### src/rtl/uart_frame_scheduler.sv
// Round-robin framer sharing one UART transmitter across CH_NUM ADC FIFOs.
// Frame: HEADER, channel id, FRAME_LEN samples, 8-bit additive checksum.
module uart_frame_scheduler #(
    parameter int unsigned CH_NUM    = 4,
    parameter int unsigned FRAME_LEN = 64,
    parameter logic [7:0]  HEADER    = 8'hA5
) (
    input  logic                Clk,
    input  logic                Reset_n,
    input  logic [8*CH_NUM-1:0] ch_data,
    input  logic [CH_NUM-1:0]   ch_rdempty,
    input  logic [CH_NUM-1:0]   ch_enable,
    output logic [CH_NUM-1:0]   ch_rdreq,
    output logic [7:0]          uart_data,
    output logic                send_en,
    input  logic                tx_done,
    output logic [2:0]          cur_ch,
    output logic                busy,
    output logic                frame_done
);
    localparam int unsigned   CW       = 3;
    localparam int unsigned   NW       = 8;
    localparam logic [CW-1:0] LAST_RST = CW'(CH_NUM - 1);
    localparam logic [NW-1:0] N_LAST   = NW'(FRAME_LEN - 1);

    typedef enum logic [2:0] {S_SEL, S_HDR, S_CHID, S_DATA, S_SUM, S_FIN} state_t;
    typedef enum logic [1:0] {P_LOAD, P_ARM, P_WAIT} phase_t;

    state_t          r_state;
    phase_t          r_phase;
    logic [CW-1:0]   r_last_ch;
    logic [CW-1:0]   r_cur_ch;
    logic [NW-1:0]   r_n;
    logic [7:0]      r_sum;
    logic [7:0]      r_uart_data;
    logic            r_send_en;
    logic [CH_NUM-1:0] r_rdreq;
    logic            r_busy;
    logic            r_frame_done;

    logic            w_found;
    logic [CW-1:0]   w_sel_ch;
    logic [7:0]      w_cur_data;
    logic            w_cur_empty;
    logic            w_cur_en;
    logic            w_byte_done;

    // First enabled, non-empty channel after the last one served
    always_comb begin
        w_found  = 1'b0;
        w_sel_ch = '0;
        for (int i = 1; i <= int'(CH_NUM); i++) begin
            for (int k = 0; k < int'(CH_NUM); k++) begin
                if (!w_found && (k == (int'(r_last_ch) + i) % int'(CH_NUM)) &&
                    ch_enable[k] && !ch_rdempty[k]) begin
                    w_found  = 1'b1;
                    w_sel_ch = CW'(k);
                end
            end
        end
    end

    // View of the channel currently being framed
    always_comb begin
        w_cur_data  = '0;
        w_cur_empty = 1'b1;
        w_cur_en    = 1'b0;
        for (int k = 0; k < int'(CH_NUM); k++) begin
            if (CW'(k) == r_cur_ch) begin
                w_cur_data  = ch_data[8*k +: 8];
                w_cur_empty = ch_rdempty[k];
                w_cur_en    = ch_enable[k];
            end
        end
    end

    assign w_byte_done = (r_phase == P_WAIT) && r_send_en && tx_done;

    // Frame sequencer; r_phase runs the load / raise / wait-done handshake of each byte
    always_ff @(posedge Clk or negedge Reset_n) begin
        if (!Reset_n) begin
            r_state      <= S_SEL;
            r_phase      <= P_LOAD;
            r_last_ch    <= LAST_RST;
            r_cur_ch     <= '0;
            r_n          <= '0;
            r_sum        <= '0;
            r_uart_data  <= '0;
            r_send_en    <= 1'b0;
            r_rdreq      <= '0;
            r_busy       <= 1'b0;
            r_frame_done <= 1'b0;
        end else begin
            r_rdreq      <= '0;
            r_frame_done <= 1'b0;

            case (r_phase)
                P_ARM: begin
                    r_send_en <= 1'b1;
                    r_phase   <= P_WAIT;
                end
                P_WAIT: begin
                    if (w_byte_done) begin
                        r_send_en <= 1'b0;
                        r_phase   <= P_LOAD;
                    end
                end
                default: ;
            endcase

            case (r_state)
                S_SEL: begin
                    if (w_found) begin
                        r_cur_ch  <= w_sel_ch;
                        r_last_ch <= w_sel_ch;
                        r_busy    <= 1'b1;
                        r_state   <= S_HDR;
                    end
                end
                S_HDR: begin
                    if (r_phase == P_LOAD) begin
                        r_uart_data <= HEADER;
                        r_phase     <= P_ARM;
                    end else if (w_byte_done) begin
                        r_state <= S_CHID;
                    end
                end
                S_CHID: begin
                    if (r_phase == P_LOAD) begin
                        r_uart_data <= {5'b0, r_cur_ch};
                        r_sum       <= {5'b0, r_cur_ch};
                        r_phase     <= P_ARM;
                    end else if (w_byte_done) begin
                        r_n     <= '0;
                        r_state <= S_DATA;
                    end
                end
                S_DATA: begin
                    if (r_phase == P_LOAD) begin
                        // A disabled channel pads with zeros and never pops
                        if (!w_cur_en) begin
                            r_uart_data <= 8'h00;
                            r_phase     <= P_ARM;
                        end else if (!w_cur_empty) begin
                            r_uart_data <= w_cur_data;
                            r_rdreq     <= CH_NUM'(1) << r_cur_ch;
                            r_phase     <= P_ARM;
                        end
                    end else if (w_byte_done) begin
                        r_sum <= r_sum + r_uart_data;
                        if (r_n == N_LAST) begin
                            r_n     <= '0;
                            r_state <= S_SUM;
                        end else begin
                            r_n <= r_n + 8'd1;
                        end
                    end
                end
                S_SUM: begin
                    if (r_phase == P_LOAD) begin
                        r_uart_data <= r_sum;
                        r_phase     <= P_ARM;
                    end else if (w_byte_done) begin
                        r_state <= S_FIN;
                    end
                end
                S_FIN: begin
                    r_frame_done <= 1'b1;
                    r_busy       <= 1'b0;
                    r_state      <= S_SEL;
                end
                default: r_state <= S_SEL;
            endcase
        end
    end

    assign ch_rdreq   = r_rdreq;
    assign uart_data  = r_uart_data;
    assign send_en    = r_send_en;
    assign cur_ch     = r_cur_ch;
    assign busy       = r_busy;
    assign frame_done = r_frame_done;

endmodule

### config.mk
export PLATFORM = asap7
export DESIGN_NAME = uart_frame_scheduler
export DESIGN_NICKNAME = d
export VERILOG_FILES = /design/src/rtl/uart_frame_scheduler.sv
export SDC_FILE = /design/constraint.sdc
export NUM_CORES = 1
export LEC_CHECK = 0
export ABC_AREA = 1
export BUFFER_PORTS_ARGS = -buffer_cell BUFx4_ASAP7_75t_R
export CORE_MARGIN = 1
export CORE_UTILIZATION = 50
export CORNER = BC
export DETAILED_ROUTE_END_ITERATION = 8
export PLACE_DENSITY = 0.78
export SYNTH_ARGS = -nofsm -noshare
export SYNTH_HDL_FRONTEND = slang
export SYNTH_SLANG_ARGS = --single-unit
### constraint.sdc
# times in ps, capacitances in fF
create_clock -name Clk -period 300 [get_ports Clk]
set_input_delay 15 -clock Clk [delete_from_list [all_inputs] [get_ports Clk]]
set_output_delay 15 -clock Clk [all_outputs]
set_load 0.5 [all_outputs]
==> results of run 1 <==
[path summary, 6_finish.rpt]
path | startpoint | depth (start not counted) | endpoint | slack, ps
worst max register to register | uart_data[0]$_DFFE_PN0P_ | 12 | r_sum[7]$_DFFE_PN0P_ | -2
max in group asynchronous | Reset_n | 5 | uart_data[5]$_DFFE_PN0P_ | 229
worst min-delay path | ch_rdempty[3] | 3 | ch_rdreq[3]$_DFF_PN0_ | 4
worst min register to register | busy$_DFFE_PN0P_ | 1 | busy$_DFFE_PN0P_ | 39
worst max-delay path | uart_data[0]$_DFFE_PN0P_ | 12 | r_sum[7]$_DFFE_PN0P_ | -2
min in group asynchronous | Reset_n | 4 | r_sum[0]$_DFFE_PN0P_ | 9
[tightest hold or removal path, cell delays in order]
cell,delay [ps]
BUFx4,15
INVx1,9
AND5x1,18
[flip-flops by register name, indices dropped and copies added, names as in the netlist]
signal	count
r_state	3
busy	1
frame_done	1
send_en	1
ch_rdreq	4
r_n	8
r_sum	8
uart_data	8
r_last_ch	2
cur_ch	2
r_phase	2
[timing repair]
item / in CTS / in global routing
endpoints found under the setup margin: 1 / 1
setup buffers: 0 / 2
pin swaps: 1 / 7
hold endpoints to repair: 41 / 0
hold buffers: 5 / 0
[stage by stage]
step / total power [uW] / instance area (um2) / setup slack (ps)
2_1_floorplan: 780 / 47.4 / 7.91
3_3_place_gp: 866 / 55.3 / 7.93
3_5_place_dp: 870 / 55.3 / 3.36
4_1_cts: 992 / 56.5 / -2.53
5_1_grt: 1030 / 56.7 / -13.1
6_report: 990 / 56.7 / -2.41
[cell families after synthesis]
family,share of synthesized area
other cells,0.00191
compound gates,0.212
buf+inv,0.0954
fa+ha+maj,0.0268
xor+xnor,0.0105
flops,0.332
simple gates,0.322
[layout make-up]
class	instances	area (um2)	area share
multi-input combinational	232	26.1	0.460
inverter	71	3.37	0.0594
tie	41	1.79	0.0316
clock buffer	7	0.714	0.0126
sequential	40	15.2	0.268
tap	70	2.04	0.0360
timing repair buffer	76	7.44	0.131
clock inverter	1	0.0729	0.00129
[layer usage]
| metal | global-route usage | part of all wire |
|---|---|---|
| M6 | 0 | 0 |
| M5 | 0.0323 | 0.059 |
| M7 | 0 | 0 |
| M2 | 0.185 | 0.34 |
| M3 | 0.187 | 0.51 |
| M4 | 0.0205 | 0.089 |
[cell usage in the layout, fill, tap and decap left out, drive strengths merged, types with 7 or more instances in the layout]
cell type and count:
AO22 12, AO32 7, NAND3 8, INV 72, AO21 32, NOR2 49, TIEHI 40, AND3 19
NAND2 38, DFFASRHQN 40, AND2 14, BUF 83, OAI21 10
[power groups by stage]
stage          Clock [uW]  Sequential [uW]  Combinational [uW]
6_report              123              203                 664
5_1_grt               128              205                 695
4_1_cts               123              203                 666
3_5_place_dp            0              208                 663
3_3_place_gp            0              208                 659
2_1_floorplan           0              202                 578
==> results.cfg, run 1 <==
[route]
wl_m3_um = 476
drt_wl_total_um = 931
m2Wirelength_um = 316
drt-vias-per-instance = 6.29
firstDrtPassIters = 4
wl_m4_um = 83
vias = 3384
first_iter_violations = 47
drc = 0
wl_per_cell_um = 1.73
ant_nets = 0

[worst_setup_path]
endpoint_kind = flop
critical_path.top_delay_family = adder cells
path_buf_inv = 2
startpoint_type = flop
path_common_cell = FAx1
crit_type = reg -> reg
slowest_delay_ps = 48
cp_slowest_cell = DFFASRHQNx1
cp.required_ps = 327
cp.arrival_ps = 330
path_max_fanout = 2
critical_path.cell_chain = NOR2x1 -> FAx1 -> FAx1 -> FAx1 -> INVx1 -> FAx1 -> INVx1 -> FAx1 -> FAx1 -> XOR2x2 -> XOR2x2 -> AO32x1

[finish]
fillers = 485
diodes = 0
area_delta_synth_final_pct = 24.0
nNetsFinal = 516
drive_gt1_frac = 0.306
final_cells = 538
fin_util = 0.631

[clock_network]
cts_max_level = 2
clk_pin_slew_ps = 28
max-clock-path-buffers = 2
cts-resized-gates = 0
root_buffer = BUFx2
cts.sinks = 40
numCtsBuffers = 5
clkLatencyLatePin_ps = 40
cts_tree = done

[global_route]
overflow = 0
grt_pass1_wl_um = 1530
grt_max_degree = 29
grt_pass1_vias = 3312
grtUsageTotal = 0.0873

[floorplanning]
die_x_um = 11.6
core_um2 = 89.8
die_area_um2 = 134
rows = 35
start_util = 0.509
fp.dieH_um = 11.6
ioPinCount = 61

[power]
power.switching_uw = 485
leakage_uw = 0.0317
clockPowerShare = 0.125
ir_drop_v = 0.00591
powerDensity_nw_per_um2 = 17500
pwr-share-comb = 0.671
intPower_uw = 505
switching_share = 0.490
sequentialPowerShare = 0.205

[synthesis]
ys_seq_area_frac = 0.332
post_synth_most_frequent_cells = INVx1, NOR2x1, DFFASRHQNx1
yosysWarnings = 1
ys_types = 42
synthCells = 353
ys_async_sr_fraction = 1.00
syn_area_um2 = 45.7
synth_area_leaders = DFFASRHQNx1, NOR2x1, INVx1
synth_top_area_frac = 0.332
synth_flop_cell = DFFASRHQNx1
synth_top_area_cell = DFFASRHQNx1
ys_seq_elements = 40
avgSynthCellArea_um2 = 0.129
synth.most_common_cell = INVx1

[min_path]
hold_class = in -> reg

[sta]
rsz0062_at_grt = true
hold_viol_final = 0
hold_ws_ps = 4.37
period_needed_ps = 302
setup_viol = 1
finalSetupTns_ps = -2.41
fin_skew_ps = 3.19
timing.final.crit_share = 1.01
fmax_mhz = 3310
final-max-slew-violation-count = 0
fin_ws_ps = -2.41
slew_headroom = 0.721
worstMarginPinSlew_ps = 89.3

[outcome]
status = finished with violations
violations = negative setup slack

[placement]
placed_cells = 523
port_buffers = 59
place.gp.congestion = 0.570
dp_hpwl_um = 761

[run]
max_cap_violations = 0
(Power assumes the default switching activity.)
==> run 2: changes to the inputs <==
--- a/config.mk
+++ b/config.mk
@@ -7,11 +7,12 @@
 export LEC_CHECK = 0
 export ABC_AREA = 1
 export BUFFER_PORTS_ARGS = -buffer_cell BUFx4_ASAP7_75t_R
+export CAP_MARGIN = 10
 export CORE_MARGIN = 1
-export CORE_UTILIZATION = 50
+export CORE_UTILIZATION = 45
 export CORNER = BC
 export DETAILED_ROUTE_END_ITERATION = 8
-export PLACE_DENSITY = 0.78
+export PLACE_DENSITY = 0.68
 export SYNTH_ARGS = -nofsm -noshare
 export SYNTH_HDL_FRONTEND = slang
 export SYNTH_SLANG_ARGS = --single-unit
==> results.cfg, run 2 (synthesis gave the netlist of run 1 again) <==
[route]
drc = 0
ant_nets = 0
first_iter_violations = 64
firstDrtPassIters = 3
wl_per_cell_um = 1.75
vias = 3311
drt-vias-per-instance = 6.19
drt_wl_total_um = 934

[sta]
fin_ws_ps = -0.409
timing.final.crit_share = 1.00
setup_viol = 1
period_needed_ps = 300
fin_skew_ps = 3.68
hold_ws_ps = 1.08
fmax_mhz = 3330
worstMarginPinSlew_ps = 76.5
slew_headroom = 0.761
hold_viol_final = 0
final-max-slew-violation-count = 0
rsz0062_at_grt = true

[min_path]
hold_class = in -> async

[global_route]
grtUsageTotal = 0.0807
grt_pass1_vias = 3210
grt_max_degree = 24
grt_pass1_wl_um = 1540
overflow = 0

[floorplanning]
core_um2 = 100
rows = 37
die_area_um2 = 146
die_x_um = 12.1
start_util = 0.455
fp.dieH_um = 12.1
ioPinCount = 61

[clock_network]
cts-resized-gates = 0
clkLatencyLatePin_ps = 39
cts_tree = done
root_buffer = BUFx2
cts_max_level = 2
numCtsBuffers = 5
cts.sinks = 40
cts_setup_buffers = 0
max-clock-path-buffers = 2
clk_pin_slew_ps = 25

[finish]
final_cell_mix = INVx1, BUFx4, NOR2x1
layout_commonest_cell = INVx1
diodes = 0
drive_gt1_frac = 0.295
fin_util = 0.561
nNetsFinal = 510
area_delta_synth_final_pct = 23.1

[worst_setup_path]
critical_path.cell_chain = NOR2x1 -> FAx1 -> FAx1 -> FAx1 -> INVx1 -> FAx1 -> INVx1 -> FAx1 -> FAx1 -> XOR2x2 -> XOR2x2 -> AO32x1
path_buf_inv = 2
endpoint_kind = flop
crit_type = reg -> reg
path_common_cell = FAx1
slowest_delay_ps = 48
critical_path.top_delay_family = adder cells
startpoint = uart_data[0]$_DFFE_PN0P_
path_max_fanout = 2
cp.arrival_ps = 327
cp.required_ps = 327
startpoint_type = flop
cp_slowest_cell = DFFASRHQNx1
rr_startpoint = uart_data[0]$_DFFE_PN0P_

[outcome]
violations = negative setup slack
status = finished with violations

[power]
ir_drop_v = 0.00429
power_uw = 971
powerDensity_nw_per_um2 = 17300
leakage_uw = 0.0312

[placement]
port_buffers = 59
dp_slack_ps = 2.49
place.gp.congestion = 0.584
dp_hpwl_um = 773

[run]
max_cap_violations = 0
## run 2: final cells by class
class / instances / area [um2]
fill: 557 / 44.1
multi-input combinational: 232 / 26.1
sequential: 40 / 15.2
timing repair buffer: 70 / 6.98
inverter: 71 / 3.37
tap: 74 / 2.16
tie: 41 / 1.79
clock buffer: 7 / 0.714
## run 2: timing repair
action                                  4_1_cts  5_1_grt
pin swaps                                     1        0
hold buffers                                  4        0
endpoints found under the setup margin        1        1
hold endpoints to repair                     39        0
## run 2: power breakdown
group / internal (uW) / switching [uW] / total [uW]
Combinational: 265 / 384 / 649
Sequential: 177 / 30.5 / 208
Clock: 52.4 / 62.1 / 115
Total: 495 / 477 / 971
## run 2: worst register-to-register path: cells and delay by family (launching register included)
kind / cells / stage delay (ps)
AOI/OAI and AO/OA: 1 / 18
xor gates and xnor gates: 2 / 52
adders and majority gates: 6 / 130
buffers and inverters: 2 / 25
DFF: 1 / 48
and+or+nand+nor: 1 / 16
## run 2: final timing paths
check,endpoint,slack (ps),depth (start not counted)
max,r_sum[7]$_DFFE_PN0P_,-0.4,12
min,send_en$_DFFE_PN0P_,1,3
max reg2reg,r_sum[7]$_DFFE_PN0P_,-0.4,12
min reg2reg,busy$_DFFE_PN0P_,38,1
max in group asynchronous,ch_rdreq[1]$_DFF_PN0_,241,4
min in group Clk,ch_rdreq[3]$_DFF_PN0_,6,3
## run 2: stage by stage
| step | setup TNS, ps | instances | cell area (um2) |
|---|---|---|---|
| after floorplan | 0 | 392 | 47.4 |
| after global placement | 0 | 524 | 55.3 |
| after detailed placement | 0 | 524 | 55.3 |
| after CTS | -1.55 | 535 | 56.3 |
| after global routing | -13.0 | 535 | 56.3 |
| final | -0.409 | 535 | 56.3 |
## run 2: metal layers
layer / GRT usage / routed length (um)
M2: 0.183 / 346
M3: 0.165 / 474
M4: 0.0195 / 64
M5: 0.0274 / 48
M6: 0 / 0
M7: 0 / 0
==> run 3: changes to the inputs <==
==> constraint.sdc (replaced) <==
# times in ps, capacitances in fF
create_clock -name Clk -period 330 [get_ports Clk]
set_input_delay 16.5 -clock Clk [delete_from_list [all_inputs] [get_ports Clk]]
set_output_delay 16.5 -clock Clk [all_outputs]
set_load 0.5 [all_outputs]
==> results.cfg, run 3 (synthesis gave the netlist of run 1 again) <==
[clock_network]
cts_setup_buffers = 0
cts_tree = done
max-clock-path-buffers = 2
root_buffer = BUFx2
numCtsBuffers = 5
cts_max_level = 2
cts.sinks = 40
cts-resized-gates = 0
clk_pin_slew_ps = 29
clkLatencyLatePin_ps = 40

[power]
clockPowerShare = 0.123
intPower_uw = 441
leakage_uw = 0.0305
switching_share = 0.498
sequentialPowerShare = 0.238
power.switching_uw = 438
pwr-share-comb = 0.639
powerDensity_nw_per_um2 = 15800
ir_drop_v = 0.00388

[route]
drt_wl_total_um = 924
first_iter_violations = 47
drt-vias-per-instance = 6.39
firstDrtPassIters = 4
ant_nets = 0
drc = 0
vias = 3378
wl_per_cell_um = 1.75

[finish]
drive_gt1_frac = 0.286
diodes = 0
area_delta_synth_final_pct = 21.7
layout_commonest_cell = INVx1
final_cell_mix = INVx1, BUFx4, NOR2x1
nNetsFinal = 503

[worst_setup_path]
path_max_fanout = 3
rr_worst_depth = 12
startpoint = r_sum[0]$_DFFE_PN0P_
cp.required_ps = 358
r2r_setup_slack_ps = 28
endpoint_kind = flop
cp.arrival_ps = 330
crit_type = reg -> reg
r2r_end = r_sum[7]$_DFFE_PN0P_
startpoint_type = flop
worstSetupEndpoint = r_sum[7]$_DFFE_PN0P_
rr_startpoint = r_sum[0]$_DFFE_PN0P_

[floorplanning]
ioPinCount = 61
start_util = 0.455
core_um2 = 100
die_x_um = 12.1
fp.dieH_um = 12.1
rows = 37
die_area_um2 = 146

[placement]
dp_slack_ps = 29.3
place.gp.congestion = 0.586
port_buffers = 59
dp_hpwl_um = 763

[sta]
setup_viol = 0
hold_viol_final = 0
period_needed_ps = 302
fin_ws_ps = 27.7
fin_skew_ps = 4.50
worstMarginPinSlew_ps = 106
final-max-slew-violation-count = 0
timing.final.crit_share = 0.916
fmax_mhz = 3310
rsz0062_at_grt = false
slew_headroom = 0.670
finalSetupTns_ps = 0

[run]
max_cap_violations = 0

[global_route]
grt_pass1_wl_um = 1540
overflow = 0
grtUsageTotal = 0.0801
grt_pass1_vias = 3242
grt_max_degree = 23

[min_path]
hold_class = in -> async

[outcome]
status = finished, final reports clean
-- run 3: worst max-delay path, cell delays in order (launching register included) --
cell and delay, ps:
DFFASRHQNx1 53, NOR2x1 17, FAx1 24, FAx1 24, FAx1 21, INVx1 12
FAx1 17, INVx1 12, FAx1 22, FAx1 21, XOR2x2 29, XOR2x2 23
AO32x1 17
-- run 3: worst min-delay path by stage --
stage          startpoint                  endpoint  slack, ps
6_report          Reset_n  uart_data[7]$_DFFE_PN0P_        0.8
5_1_grt           Reset_n  uart_data[7]$_DFFE_PN0P_          2
4_1_cts           Reset_n  uart_data[7]$_DFFE_PN0P_          2
3_5_place_dp      Reset_n  uart_data[4]$_DFFE_PN0P_         32
3_3_place_gp      Reset_n  uart_data[4]$_DFFE_PN0P_         32
2_1_floorplan     Reset_n  r_last_ch[0]$_DFFE_PN1P_         -9
-- run 3: metal layers --
| layer | GRT usage | vias to the layer above | wire [um] |
|---|---|---|---|
| M1 | - | 1290 | - |
| M2 | 0.184 | 1841 | 338 |
| M3 | 0.166 | 194 | 469 |
| M4 | 0.0176 | 53 | 68 |
| M5 | 0.0243 | 0 | 48 |
| M6 | 0 | 0 | 0 |
| M7 | 0 | - | 0 |
-- run 3: cell type report --
class	count	area [um2]
clock buffers	7	0.671
multi-input cells	232	26.1
well taps	74	2.16
inverters	71	3.37
flip-flops and latches	40	15.2
repair buffers	63	6.31
tie cells	41	1.79
clock inverters	1	0.0729
fillers	586	44.7
-- run 3: through the flow --
step                      hold WS (ps)  cells  power [uW]   util  cell area, um2
after global placement            31.9    517         772  0.544            54.6
after CTS                         2.31    529         881  0.554            55.6
after global routing              2.45    529         913  0.554            55.6
after detailed placement          32.1    517         774  0.544            54.6
final                            0.825    529         879  0.554            55.6
after floorplan                  -9.29    392         709      -            47.4
-- run 3: power by group through the flow --
stage               combinational [uW]  clock, uW  sequential [uW]
floorplan                          525          0              183
global placement                   558          0              214
detailed placement                 561          0              213
CTS                                563        109              209
global route                       588        114              211
finish                             561        108              209
-- run 3: repair_timing --
item | in CTS | in global routing
hold buffers | 4 | 0
hold endpoints to repair | 39 | 0
setup endpoints to repair | 0 | 0
